$ cat config.mk
export PLATFORM = ihp-sg13g2
export DESIGN_NAME = sample_stream_gen_flat
export DESIGN_NICKNAME = d
export VERILOG_FILES = /design/src/rtl/rast_pkg.sv /design/src/rtl/sample_stream_gen_if.sv /design/src/rtl/sample_stream_gen_ss_step_dec.sv /design/src/rtl/sample_stream_gen.sv /design/src/flat_wrapper.sv
export SDC_FILE = /design/constraint.sdc
export NUM_CORES = 1
export LEC_CHECK = 0
export ABC_AREA = 1
export BUFFER_PORTS_ARGS = -buffer_cell sg13g2_buf_4
export CAP_MARGIN = 25
export CELL_PAD_IN_SITES_DETAIL_PLACEMENT = 1
export CELL_PAD_IN_SITES_GLOBAL_PLACEMENT = 2
export CORE_ASPECT_RATIO = 1.2
export CORE_MARGIN = 24
export CORE_UTILIZATION = 34
export CTS_CLUSTER_SIZE = 6
export DETAILED_ROUTE_END_ITERATION = 16
export PLACE_DENSITY_LB_ADDON = 0.1
export SLEW_MARGIN = 15
export SYNTH_ARGS = -nofsm -noshare
export SYNTH_HDL_FRONTEND = slang
export SYNTH_SLANG_ARGS = --single-unit
$ cat constraint.sdc
create_clock -name clk -period 4.2 [get_ports clk]
set_input_delay 0.21 -clock clk [delete_from_list [all_inputs] [get_ports clk]]
set_output_delay 0.21 -clock clk [all_outputs]
set_load 0.05 [all_outputs]
$ cat src/rtl/rast_pkg.sv
// Shared defaults and FSM state type for the rasterizer sample walker.
package rast_pkg;

  localparam int SIGFIG_DEF = 24;
  localparam int RADIX_DEF  = 10;
  localparam int VERTS_DEF  = 3;
  localparam int AXIS_DEF   = 3;

  typedef enum logic {
    ST_IDLE = 1'b0,
    ST_WALK = 1'b1
  } walk_state_e;

endpackage

$ cat src/rtl/sample_stream_gen_if.sv
// Triangle/bbox input handshake and sample output stream of sample_stream_gen.
interface sample_stream_gen_if
  import rast_pkg::*;
#(
  parameter int SIGFIG = SIGFIG_DEF,
  parameter int VERTS  = VERTS_DEF,
  parameter int AXIS   = AXIS_DEF
);

  logic [VERTS-1:0][AXIS-1:0][SIGFIG-1:0] tri_in_S;
  logic [1:0][1:0][SIGFIG-1:0]            bbox_in_S;
  logic                                   in_valid_H;
  logic                                   in_ready_H;
  logic [3:0]                             subSample_U;
  logic                                   halt_H;
  logic [VERTS-1:0][AXIS-1:0][SIGFIG-1:0] tri_out_S;
  logic [1:0][SIGFIG-1:0]                 sample_S;
  logic                                   validSamp_H;
  logic                                   last_H;
  logic [31:0]                            smpl_cnt_U;

  modport master (
    output tri_in_S, bbox_in_S, in_valid_H, subSample_U, halt_H,
    input  in_ready_H, tri_out_S, sample_S, validSamp_H, last_H, smpl_cnt_U
  );

  modport slave (
    input  tri_in_S, bbox_in_S, in_valid_H, subSample_U, halt_H,
    output in_ready_H, tri_out_S, sample_S, validSamp_H, last_H, smpl_cnt_U
  );

endinterface

$ cat src/rtl/sample_stream_gen_ss_step_dec.sv
// Combinational decode of one-hot subsample select into grid step and log2 width.
// A zero or multi-hot select resolves by priority, coarsest grid first.
module ss_step_dec
  import rast_pkg::*;
#(
  parameter int SIGFIG = SIGFIG_DEF,
  parameter int RADIX  = RADIX_DEF
) (
  input  logic [3:0]        subSample_i,
  output logic [SIGFIG-1:0] step_o,
  output logic [1:0]        ss_w_lg2_o
);

  always_comb begin
    ss_w_lg2_o = 2'd0;
    if (subSample_i[3])      ss_w_lg2_o = 2'd0;
    else if (subSample_i[2]) ss_w_lg2_o = 2'd1;
    else if (subSample_i[1]) ss_w_lg2_o = 2'd2;
    else if (subSample_i[0]) ss_w_lg2_o = 2'd3;
  end

  assign step_o = {{(SIGFIG-1){1'b0}}, 1'b1} << (RADIX - int'(ss_w_lg2_o));

endmodule

$ cat src/rtl/sample_stream_gen.sv
// Walks a triangle's bbox in raster order emitting one sample per cycle; first sample 1 cycle after accept.
// halt_H freezes all outputs; a new triangle is accepted in the same cycle the previous last sample leaves.
module sample_stream_gen
  import rast_pkg::*;
#(
  parameter int SIGFIG = SIGFIG_DEF,
  parameter int RADIX  = RADIX_DEF,
  parameter int VERTS  = VERTS_DEF,
  parameter int AXIS   = AXIS_DEF
) (
  input  logic                clk,
  input  logic                rst,
  sample_stream_gen_if.slave  io
);

  walk_state_e                             state_q;
  logic                                    valid_q;
  logic                                    last_q;
  logic [31:0]                             cnt_q;
  logic signed [SIGFIG-1:0]                x_q;
  logic signed [SIGFIG-1:0]                y_q;
  logic signed [SIGFIG-1:0]                ll_x_q;
  logic signed [SIGFIG-1:0]                ur_x_q;
  logic signed [SIGFIG-1:0]                ur_y_q;
  logic        [SIGFIG-1:0]                step_q;
  logic [VERTS-1:0][AXIS-1:0][SIGFIG-1:0]  tri_q;

  logic        [SIGFIG-1:0] step_d;
  logic        [1:0]        ss_lg2_d;
  logic        [SIGFIG-1:0] mask_d;
  logic signed [SIGFIG-1:0] ll_x_d;
  logic signed [SIGFIG-1:0] ll_y_d;
  logic signed [SIGFIG-1:0] ur_x_d;
  logic signed [SIGFIG-1:0] ur_y_d;
  logic                     empty_d;
  logic                     ready_d;
  logic                     xfer_d;
  logic                     consume_d;
  logic                     wrap_d;
  logic signed [SIGFIG-1:0] nx_d;
  logic signed [SIGFIG-1:0] ny_d;

  ss_step_dec #(
    .SIGFIG (SIGFIG),
    .RADIX  (RADIX)
  ) u_step_dec (
    .subSample_i (io.subSample_U),
    .step_o      (step_d),
    .ss_w_lg2_o  (ss_lg2_d)
  );

  // Corners are snapped down onto the sample grid so the walk hits ur exactly.
  assign mask_d  = {SIGFIG{1'b1}} << (RADIX - int'(ss_lg2_d));
  assign ll_x_d  = io.bbox_in_S[0][0] & mask_d;
  assign ll_y_d  = io.bbox_in_S[0][1] & mask_d;
  assign ur_x_d  = io.bbox_in_S[1][0] & mask_d;
  assign ur_y_d  = io.bbox_in_S[1][1] & mask_d;
  assign empty_d = (ur_x_d < ll_x_d) || (ur_y_d < ll_y_d);

  assign consume_d = valid_q && !io.halt_H;
  assign ready_d   = rst && ((state_q == ST_IDLE) ||
                             (state_q == ST_WALK && last_q && !io.halt_H));
  assign xfer_d    = io.in_valid_H && ready_d;

  assign wrap_d = (x_q == ur_x_q);
  assign nx_d   = wrap_d ? ll_x_q : x_q + step_q;
  assign ny_d   = wrap_d ? y_q + step_q : y_q;

  always_ff @(posedge clk) begin
    if (!rst) begin
      state_q <= ST_IDLE;
      valid_q <= 1'b0;
      last_q  <= 1'b0;
      cnt_q   <= '0;
      x_q     <= '0;
      y_q     <= '0;
      ll_x_q  <= '0;
      ur_x_q  <= '0;
      ur_y_q  <= '0;
      step_q  <= '0;
      tri_q   <= '0;
    end else if (xfer_d) begin
      step_q <= step_d;
      ll_x_q <= ll_x_d;
      ur_x_q <= ur_x_d;
      ur_y_q <= ur_y_d;
      if (empty_d) begin
        // Degenerate bbox: swallow the triangle, leave the sample outputs as they were.
        state_q <= ST_IDLE;
        valid_q <= 1'b0;
        last_q  <= 1'b0;
      end else begin
        state_q <= ST_WALK;
        valid_q <= 1'b1;
        x_q     <= ll_x_d;
        y_q     <= ll_y_d;
        tri_q   <= io.tri_in_S;
        last_q  <= (ll_x_d == ur_x_d) && (ll_y_d == ur_y_d);
        cnt_q   <= 32'd1;
      end
    end else if (consume_d) begin
      if (last_q) begin
        state_q <= ST_IDLE;
        valid_q <= 1'b0;
        last_q  <= 1'b0;
      end else begin
        x_q    <= nx_d;
        y_q    <= ny_d;
        last_q <= (nx_d == ur_x_q) && (ny_d == ur_y_q);
        cnt_q  <= cnt_q + 32'd1;
      end
    end
  end

  assign io.in_ready_H  = ready_d;
  assign io.validSamp_H = valid_q;
  assign io.last_H      = last_q;
  assign io.smpl_cnt_U  = cnt_q;
  assign io.sample_S    = {y_q, x_q};
  assign io.tri_out_S   = tri_q;

endmodule

$ cat src/flat_wrapper.sv
// flat-port wrapper written by rule: the top's interface ports become plain ports
module sample_stream_gen_flat import rast_pkg::*;
#(
  parameter int SIGFIG = SIGFIG_DEF,
  parameter int RADIX  = RADIX_DEF,
  parameter int VERTS  = VERTS_DEF,
  parameter int AXIS   = AXIS_DEF
)
  (clk, rst, io_tri_in_S, io_bbox_in_S, io_in_valid_H, io_subSample_U, io_halt_H, io_in_ready_H, io_tri_out_S, io_sample_S, io_validSamp_H, io_last_H, io_smpl_cnt_U);
  sample_stream_gen_if #(.SIGFIG(SIGFIG), .VERTS(VERTS), .AXIS(AXIS)) io_i ();
  input  logic clk;
  input  logic rst;
  input wire logic [$bits(io_i.tri_in_S)-1:0] io_tri_in_S;
  input wire logic [$bits(io_i.bbox_in_S)-1:0] io_bbox_in_S;
  input wire logic [$bits(io_i.in_valid_H)-1:0] io_in_valid_H;
  input wire logic [$bits(io_i.subSample_U)-1:0] io_subSample_U;
  input wire logic [$bits(io_i.halt_H)-1:0] io_halt_H;
  output wire logic [$bits(io_i.in_ready_H)-1:0] io_in_ready_H;
  output wire logic [$bits(io_i.tri_out_S)-1:0] io_tri_out_S;
  output wire logic [$bits(io_i.sample_S)-1:0] io_sample_S;
  output wire logic [$bits(io_i.validSamp_H)-1:0] io_validSamp_H;
  output wire logic [$bits(io_i.last_H)-1:0] io_last_H;
  output wire logic [$bits(io_i.smpl_cnt_U)-1:0] io_smpl_cnt_U;
  assign io_i.tri_in_S = io_tri_in_S;
  assign io_i.bbox_in_S = io_bbox_in_S;
  assign io_i.in_valid_H = io_in_valid_H;
  assign io_i.subSample_U = io_subSample_U;
  assign io_i.halt_H = io_halt_H;
  assign io_in_ready_H = io_i.in_ready_H;
  assign io_tri_out_S = io_i.tri_out_S;
  assign io_sample_S = io_i.sample_S;
  assign io_validSamp_H = io_i.validSamp_H;
  assign io_last_H = io_i.last_H;
  assign io_smpl_cnt_U = io_i.smpl_cnt_U;
  sample_stream_gen #(.SIGFIG(SIGFIG), .RADIX(RADIX), .VERTS(VERTS), .AXIS(AXIS)) u_core (.clk(clk), .rst(rst), .io(io_i));
endmodule
==> summary.txt, run 1 <==
Clock tree
  – Maximum clock insertion buffer count: 3
  – Worst-Skew Late Latency: 320 ps
  – CTS Buf Count: 76
  – Clock root buffer: buf_16
  – CTS tree: built
  – Post-CTS resize count: 0
  – CTS H-tree depth: 4
  – Setup Fix Bufs, Post-CTS: 0
  – Worst-path clk slew: 20 ps
  – Hold Buf Count CTS: 0
  – Clk sinks: 353

Drt
  – WL/cell: 31.7 um
  – Antenna-violating nets left: 0
  – TritonRoute pass-1 iters: 4
  – Post-Route WL: 100 mm
  – Vias per cell: 5.27
  – Total number of vias: 16700
  – Iter 0 DRT Violations: 627
  – Drt drc: 0

Place
  – Final RePlAce weighted congestion: 0.645
  – DP Area: 0.0432 mm2
  – HPWL after DPL: 85.3 mm
  – PortBufs: 590

STA
  – Fmax: 346 MHz
  – Least-Margin Pin Slew: 314 ps
  – Final Setup Violations: 0
  – Slew Viols, Final: 0
  – RSZ-0062 raised after global routing: false
  – Final hold vios: 0
  – Min Hold Slack: 87.6 ps
  – Max-fanout violation count: 1
  – Fin Setup TNS: 0 ps
  – Worst slew margin: 87.5%
  – Min Tclk post-route: 2890 ps
  – Period utilization: 68.7%
  – Clock skew: 6.05 ps

Power and ir drop
  – Combinational share of power: 10.2%
  – Leak Pwr: 2950 nW
  – P_sw: 1.92 mW
  – Sw Share: 19.5%
  – Internal Pwr Total: 7.94 mW
  – VDD IR max: 12.7 mV
  – Total power: 9.86 mW
  – PwrDens: 211 mW/mm2
  – Clock share of power: 40.8%
  – Sequential power share: 49.0%

Synth
  – Gate count of the mapped netlist: 2117
  – Number of warnings issued by yosys: 1
  – Netlist Area Pre-Place: 0.0320 mm2
  – Netlist cell types: 35
  – Sequential share of the synthesized area: 54.1%
  – Avg Cell Area, Syn: 15.1 um2
  – Post-synthesis sequential element count: 353
  – Synth Flop Type: dfrbpq_1

Die
  – Tap Cells: 0
  – Core area: 0.0931 mm2
  – Die Wd: 328 um
  – Row count: 88
  – I/O Pins: 619
  – DIE AREA: 0.126 mm2
  – Initial Utilization: 34.3%
  – Chip height: 384 um

Cells and area
  – Commonest non-fill, non-tap cells in the layout: buf_4 (590), dfrbpq_1 (353), tiehi (353)
  – Net count, final: 3481
  – Final Cell Area: 0.0468 mm2
  – N_diodes: 0
  – Layout area overhead: 46.6%
  – Share of cells above drive strength 1: 23.2%
  – Commonest non-fill, non-tap cell in the layout: buf_4

Worst setup path
  – Max incr delay on CP: 300 ps
  – Critical Path RT: 4400 ps
  – Worst path slowest cell: nand2_1
  – Crit-path cells: xnor2_1 -> nand4_1 -> nor2_1 -> nand2_1 -> inv_2 -> buf_1 -> buf_1 -> nand2_1 -> o21ai_1 -> nor2b_1 -> nor3_1 -> nand3_1 -> nor3_1 -> nand3_1 -> nor2b_1 -> nor2b_1 -> nor2_1
  – Worst Path Buf+Inv: 3
  – Crit-path leading delay family: simple AND/OR/NAND/NOR gates
  – Cell mode on critical path: nor2b_1
  – Worst setup EP type: flip-flop
  – WS Path Type: reg2reg
  – Startpoint Class: flip-flop
  – Critical Path Fanout Max: 8
  – CP arrival: 3080 ps

Global route
  – GRT Total Usage: 10.3%
  – Vias in the first global route: 18100
  – Antenna violations before repair: 0
  – Largest net degree at the start of global routing: 17
  – First-pass GRT wire length: 144 mm
  – Total congestion overflow: 0

Worst hold path
  – Worst Hold Class: in2reg

Status
  – Status: finished, violations left
  – Failing checks: max-fanout violations

Flow run
  – Max cap viols: 0
## through the flow
stage / util [%] / instances / setup slack (ps)
after floorplan: - / 2469 / 2140
after global placement: 46.4 / 3083 / 1270
after detailed placement: 46.4 / 3083 / 1220
after CTS: 50.3 / 3165 / 1280
after global routing: 50.3 / 3165 / 940
final: 50.3 / 3165 / 1310
## metal layers
layer,vias to the layer above,track usage (%),routed length (um)
Metal5,-,0,215
Metal4,8,0,839
Metal3,128,19.0,51900
Metal2,7664,22.2,47400
Metal1,8872,-,-
## power by group through the flow
stage | Clock [mW] | Combinational (mW) | Sequential [mW]
4_1_cts | 4.06 | 1.01 | 4.83
6_report | 4.02 | 1.01 | 4.83
3_5_place_dp | 0 | 1.01 | 4.86
2_1_floorplan | 0 | 0.370 | 5.02
3_3_place_gp | 0 | 0.994 | 4.86
5_1_grt | 4.20 | 1.10 | 4.84
## cells by family after synthesis
group                     share of synthesized area, %
DFF                                               54.1
xor gates and xnor gates                          2.77
and+or+nand+nor                                   14.6
buffers and inverters                             9.78
other                                           0.0227
AOI/OAI and AO/OA                                 18.7
## synthesized netlist by cell type, types with 2 or more instances
cell type,count,area (um2)
nor3_2,10,163
and3_1,2,25.4
nor4_1,12,131
a21oi_2,3,43.5
buf_1,134,973
nor3_1,56,508
and2_1,3,27.2
nor2_2,11,120
nand4_1,18,196
xnor2_1,42,610
o21ai_1,305,2770
a22oi_1,8,86.8
buf_2,9,81.6
inv_2,7,50.8
xor2_1,19,276
nand2_1,149,1080
nand3_1,70,635
nand2b_1,14,127
nor2_1,132,958
nor2b_2,6,76.2
buf_8,4,94.3
inv_1,351,1910
nand3b_1,8,102
dfrbpq_1,353,17300
nor2b_1,26,236
nand2_2,22,240
a21oi_1,335,3040
## worst paths after layout
check	startpoint	endpoint	slack, ps	depth (start not counted)
max	u_core.x_q[10]$_SDFFE_PN0P_	u_core.io.last_H$_SDFFE_PN0P_	1310	17
max reg2reg	u_core.x_q[10]$_SDFFE_PN0P_	u_core.io.last_H$_SDFFE_PN0P_	1310	17
min	io_bbox_in_S[9]	u_core.ll_x_q[9]$_SDFFE_PN0P_	90	3
min reg2reg	u_core.io.tri_out_S[23]$_SDFFE_PN0P_	u_core.io.tri_out_S[23]$_SDFFE_PN0P_	280	2
## final cells by class
type / count / area [um2]
multi-input combinational: 1257 / 11500
clock buffer: 81 / 3670
clock inverter: 1 / 5.44
tie: 353 / 2560
fill: 6364 / 46200
timing repair buffer: 762 / 9810
sequential: 353 / 17300
inverter: 358 / 1960
## registers in the layout (all words and copies together) (netlist names)
name / count
u_core.io.tri_out_S: 216
u_core.io.smpl_cnt_U: 32
u_core.x_q: 24
u_core.y_q: 24
u_core.ll_x_q: 17
u_core.ur_x_q: 17
u_core.ur_y_q: 17
u_core.step_q: 4
u_core.io.last_H: 1
u_core.state_q: 1
## worst min-delay path, stage by stage
cell and delay [ps]:
buf_4 60, nand2_1 40, a21oi_1 50
Power figures use the tool's default switching activity.
==> run 2, diff against run 1 <==
ABC_AREA = 0   (was 1)
CORE_UTILIZATION = 33   (was 34)
clock period = 2.8 ns   (was 4.2 ns; I/O delays follow)
==> summary.txt, run 2 <==
Worst setup path
  – Worst Path Buf+Inv: 6
  – Max incr delay on CP: 350 ps
  – Startpoint Class: input port
  – Critical Path RT: 2980 ps
  – CP arrival: 2800 ps
  – Critical Path Fanout Max: 8
  – Crit-path leading delay family: buffers and inverters
  – Worst path slowest cell: dlygate4sd3_1
  – Worst setup EP type: flip-flop
  – WS Path Type: in2reg
  – Crit-path cells: dlygate4sd3_1 -> buf_4 -> xnor2_1 -> nand4_1 -> nor4_1 -> nor2b_1 -> a221oi_1 -> a21o_1 -> a21o_1 -> buf_8 -> buf_8 -> buf_2 -> buf_1 -> nand2_1 -> a21oi_1

STA
  – Fin Setup TNS: 0 ps
  – RSZ-0062 raised after global routing: false
  – Fmax: 382 MHz
  – Slew Viols, Final: 0
  – Clock skew: 9.34 ps
  – Period utilization: 93.5%
  – Max-fanout violation count: 1
  – Final hold vios: 0
  – Final Setup Violations: 0
  – Worst Setup Slack, final: 182 ps
  – Min Tclk post-route: 2620 ps
  – Least-Margin Pin Slew: 580 ps
  – Worst slew margin: 76.9%

Global route
  – Antenna violations before repair: 0
  – Total congestion overflow: 0
  – Vias in the first global route: 22300
  – Largest net degree at the start of global routing: 17
  – First-pass GRT wire length: 183 mm
  – GRT Total Usage: 11.5%

Synth
  – Synth Flop Type: dfrbpq_1
  – XOR/XNOR share of the synthesized area: 3.46%
  – Post-synthesis sequential element count: 353
  – Sequential share of the synthesized area: 48.5%
  – Post-synthesis mux area share: 2.30%
  – Gate count of the mapped netlist: 2331
  – Netlist Area Pre-Place: 0.0356 mm2
  – Compound-Gate Fraction of Synth Area: 13.8%
  – Netlist cell types: 36
  – Largest family of logic cells by synthesized area: simple AND/OR/NAND/NOR gates
  – Largest cells by area after synthesis: dfrbpq_1 (49%), nand2_1 (11%), a21oi_1 (7.8%), o21ai_1 (3.0%), buf_1 (3.0%)
  – Synth area leader: dfrbpq_1
  – Share of the synthesized area in the top cell type: 48.5%
  – Most frequent cells after synthesis: nand2_1 (550), dfrbpq_1 (353), a21oi_1 (306)
  – Cell with the most instances after synthesis: nand2_1
  – Post-synthesis simple-gate area fraction: 23.5%
  – Number of warnings issued by yosys: 1
  – Avg Cell Area, Syn: 15.3 um2

Drt
  – Total number of vias: 20400
  – Drt drc: 0
  – WL/cell: 34.9 um
  – TritonRoute pass-1 iters: 5
  – Iter 0 DRT Violations: 1142
  – Vias per cell: 5.63
  – Antenna-violating nets left: 0
  – Post-Route WL: 127 mm

Status
  – Failing checks: max-fanout violations
  – Status: finished, violations left

Clock tree
  – CTS tree: built
  – Clk sinks: 353
  – Worst-path clk slew: 20 ps
  – Maximum clock insertion buffer count: 3
  – Post-CTS resize count: 0
  – CTS H-tree depth: 4
  – Clock root buffer: buf_16
  – Worst-Skew Late Latency: 330 ps
  – CTS Buf Count: 76

Place
  – Dpl ws: 136 ps
  – PortBufs: 590
  – Final RePlAce weighted congestion: 0.624
  – HPWL after DPL: 102 mm

Die
  – I/O Pins: 619
  – Core area: 0.107 mm2
  – Die Wd: 348 um
  – Tap Cells: 0
  – Initial Utilization: 33.4%
  – DIE AREA: 0.142 mm2
  – Row count: 94
  – Chip height: 408 um

Power and ir drop
  – PwrDens: 271 mW/mm2
  – Leak Pwr: 3360 nW
  – Total power: 14.7 mW
  – VDD IR max: 11.3 mV

Cells and area
  – Commonest non-fill, non-tap cell in the layout: buf_4
  – Net count, final: 3944
  – Share of cells above drive strength 1: 19.8%
  – Max reg flops: 216
  – Post-layout util: 51.1%
  – Layout area overhead: 52.9%
  – Commonest non-fill, non-tap cells in the layout: buf_4 (595), nand2_1 (550), dfrbpq_1 (353), tiehi (353), a21oi_1 (306)
  – N_diodes: 0
  – Fill cell count: 7170

Flow run
  – Max cap viols: 0

Worst hold path
  – Worst Hold Class: in2reg
## run 2: tightest hold or removal path: stages
cell,delay (ps)
buf_4,70
nand3_1,70
a21oi_1,70
## run 2: cells by family (layout without fill, tap and decap cells)
kind of cell,count (synthesis),after routing
mux,44,44
simple gates,1001,1001
other cells,1,353
flops,353,353
compound gates,507,507
buf+inv,340,1285
xor+xnor,85,85
## run 2: final timing paths
kind,from,end,slack [ps],cells past startpoint
max reg2reg,u_core.x_q[3]$_SDFFE_PN0P_,u_core.io.last_H$_SDFFE_PN0P_,370,10
min,io_bbox_in_S[8],u_core.ll_x_q[8]$_SDFFE_PN0P_,60,3
min reg2reg,u_core.x_q[1]$_SDFFE_PN0P_,u_core.x_q[1]$_SDFFE_PN0P_,290,2
max,io_bbox_in_S[21],u_core.io.tri_out_S[173]$_SDFFE_PN0P_,180,15
## run 2: what timing repair did
item                                    CTS  global route
setup buffers                             0             2
endpoints found under the setup margin    0            62
hold buffers                            267             0
hold endpoints to repair                267             0
## run 2: area by class of cell
class	count	area, um2	area share (%)
Inverter	80	435	0.799
Clock buffer	81	3670	6.74
Sequential cell	353	17300	31.7
Multi-Input combinational cell	1637	15400	28.2
Clock inverter	1	5.44	0.00999
Timing Repair Buffer	1123	15200	27.8
Tie cell	353	2560	4.70
## run 2: where the power goes
group          internal (mW)  total [mW]  switching [mW]
Combinational          0.735        1.58           0.847
Sequential              7.02        7.10          0.0860
Clock                   4.19        6.06            1.86
Total                   11.9        14.7            2.79
## run 2: metrics by stage
| step | area [um2] | hold WS (ps) | std cells |
|---|---|---|---|
| after global routing | 54500 | 26.2 | 3628 |
| after detailed placement | 46400 | 283 | 3277 |
| after CTS | 54500 | 19.1 | 3626 |
| after global placement | 46400 | 279 | 3277 |
| final | 54500 | 62.7 | 3628 |
| after floorplan | 38200 | 239 | 2683 |
## run 2: layer usage
layer	track usage, %	up-vias	wire [um]
Metal5	0	-	26
Metal3	19.9	407	61100
Metal4	0.182	5	3500
Metal2	26.7	9661	62200
Metal1	-	10400	-
==> run 3, diff against run 2 <==
CORE_UTILIZATION = 35   (was 33)
clock period = 3.15 ns   (was 2.8 ns; I/O delays follow)
==> summary.txt, run 3 (synthesis gave the netlist of run 2 again) <==
Status
  – Status: finished, violations left
  – Failing checks: max-fanout violations

Cells and area
  – Final cell count without fillers: 3604
  – Net count, final: 3920
  – Max reg flops: 216
  – Commonest non-fill, non-tap cells in the layout: buf_4 (594), nand2_1 (550), dfrbpq_1 (353), tiehi (353), a21oi_1 (306)
  – Commonest non-fill, non-tap cell in the layout: buf_4
  – Area occupied by multi-input gates: 0.0154 mm2
  – Share of cells above drive strength 1: 19.3%
  – Register area: 0.0173 mm2
  – Fill cell count: 6676
  – N_diodes: 0
  – Layout area overhead: 51.3%

Worst hold path
  – Worst hold path stage count: 3
  – Worst Hold Class: in2reg
  – Hold endpoint: u_core.ur_x_q[7]$_SDFFE_PN0P_
  – Hold Crit Start: io_bbox_in_S[55]

STA
  – Max-fanout violation count: 1
  – Worst slew margin: 70.3%
  – RSZ-0062 raised after global routing: false
  – Slew Viols, Final: 0
  – Final Setup Violations: 0
  – Worst Setup Slack, final: 481 ps
  – Clock skew: 9.43 ps
  – Fmax: 375 MHz
  – Least-Margin Pin Slew: 745 ps
  – Period utilization: 84.7%
  – Min Tclk post-route: 2670 ps
  – Final hold vios: 0
  – Fin Setup TNS: 0 ps

Worst setup path
  – Critical Path Fanout Max: 8
  – WS Path Type: reg2reg
  – Max incr delay on CP: 290 ps
  – Reg-to-Reg End: u_core.io.last_H$_SDFFE_PN0P_
  – Worst Path Buf+Inv: 4
  – Worst path slowest cell: buf_1
  – R2R depth: 13
  – Critical Path RT: 3340 ps
  – R2R setup slack: 480 ps
  – Startpoint Class: flip-flop
  – Worst setup EP type: flip-flop
  – CP arrival: 2860 ps
  – Crit-path leading delay family: buffers and inverters
  – Crit-path cells: xor2_1 -> nor4_1 -> and2_1 -> nand2_1 -> buf_1 -> buf_4 -> buf_1 -> buf_1 -> nand2_1 -> mux2_1 -> a221oi_1 -> nand4_1 -> o21ai_1
  – Cell mode on critical path: buf_1
  – Critical R2R Launch: u_core.x_q[12]$_SDFFE_PN0P_

Drt
  – Post-Route WL: 128 mm
  – Iter 0 DRT Violations: 1219
  – WL/cell: 35.4 um
  – Total number of vias: 20400
  – Antenna-violating nets left: 0
  – Drt drc: 0
  – TritonRoute pass-1 iters: 5
  – Vias per cell: 5.66

Die
  – Initial Utilization: 35.6%
  – Core area: 0.100 mm2
  – Die Wd: 339 um
  – Tap Cells: 0
  – DIE AREA: 0.135 mm2
  – Chip height: 398 um
  – Row count: 91
  – I/O Pins: 619

Clock tree
  – Worst-Skew Late Latency: 320 ps
  – Setup Fix Bufs, Post-CTS: 0
  – Clk sinks: 353
  – CTS H-tree depth: 4
  – Maximum clock insertion buffer count: 3
  – CTS tree: built
  – CTS Buf Count: 76
  – Clock root buffer: buf_16
  – Worst-path clk slew: 20 ps

Place
  – Dpl ws: 565 ps
  – Final RePlAce weighted congestion: 0.645
  – PortBufs: 590
  – Placed cell count: 3274
  – HPWL after DPL: 102 mm

Global route
  – Largest net degree at the start of global routing: 17
  – Antenna violations before repair: 0
  – Total congestion overflow: 0
  – GRT Total Usage: 12.2%
  – First-pass GRT wire length: 185 mm
  – Vias in the first global route: 22300

Power and ir drop
  – Leak Pwr: 2970 nW
  – VDD IR max: 7.58 mV
  – PwrDens: 243 mW/mm2
  – Total power: 13.1 mW

Flow run
  – Max cap viols: 0
[run 3: cell count changes in the layout (fill, tap and decap cells not counted), sizes merged]
cell,before,now
buf,937,932
dlygate4sd3,267,248
[run 3: repair_timing]
action	4_1_cts	5_1_grt
hold buffers	248	0
resized for setup	0	0
hold endpoints to repair	247	0
[run 3: routing by layer]
| metal | routed length [um] | GRT usage [%] | vias up |
|---|---|---|---|
| Metal5 | 623 | 0.206 | - |
| Metal4 | 3280 | 0.231 | 14 |
| Metal3 | 61500 | 20.9 | 415 |
| Metal2 | 62400 | 27.9 | 9678 |
| Metal1 | - | - | 10300 |
[run 3: metrics by stage]
stage / utilization, % / cell area [um2] / hold slack [ps]
global route: 53.9 / 53900 / 3.72
global placement: 46.2 / 46200 / 279
detailed placement: 46.2 / 46200 / 282
CTS: 53.9 / 53900 / 3.01
floorplan: - / 38200 / 256
finish: 53.9 / 53900 / 40.7
[run 3: cell type report]
type / count / area share, %
Tie cell: 353 / 4.75
Multi-Input combinational cell: 1637 / 28.5
Inverter: 80 / 0.808
Timing Repair Buffer: 1099 / 27.1
Clock inverter: 1 / 0.0101
Sequential cell: 353 / 32.1
Clock buffer: 81 / 6.81
[run 3: how the worst max path moves through the flow]
stage,start,slack (ps),to,cells after the start
global placement,io_bbox_in_S[21],610,u_core.io.tri_out_S[201]$_SDFFE_PN0P_,13
CTS,u_core.x_q[12]$_SDFFE_PN0P_,560,u_core.io.last_H$_SDFFE_PN0P_,13
global route,io_bbox_in_S[19],280,u_core.io.tri_out_S[57]$_SDFFE_PN0P_,14
floorplan,u_core.io.smpl_cnt_U[1]$_SDFFE_PN0P_,870,u_core.io.smpl_cnt_U[29]$_SDFFE_PN0P_,15
finish,u_core.x_q[12]$_SDFFE_PN0P_,480,u_core.io.last_H$_SDFFE_PN0P_,13
detailed placement,u_core.x_q[12]$_SDFFE_PN0P_,560,u_core.io.last_H$_SDFFE_PN0P_,13
[run 3: worst register-to-register path: stages, from the launching register on]
cell and delay (ps):
dfrbpq_1 270, xor2_1 260, nor4_1 140, and2_1 220, nand2_1 90, buf_1 290
buf_4 220, buf_1 180, buf_1 170, nand2_1 80, mux2_1 150, a221oi_1 220
nand4_1 140, o21ai_1 120
[run 3: power breakdown]
part           internal, mW  switching [mW]  total [mW]
Sequential             6.24          0.0778        6.32
Combinational         0.628           0.751        1.38
Clock                  3.73            1.65        5.38
Total                  10.6            2.48        13.1
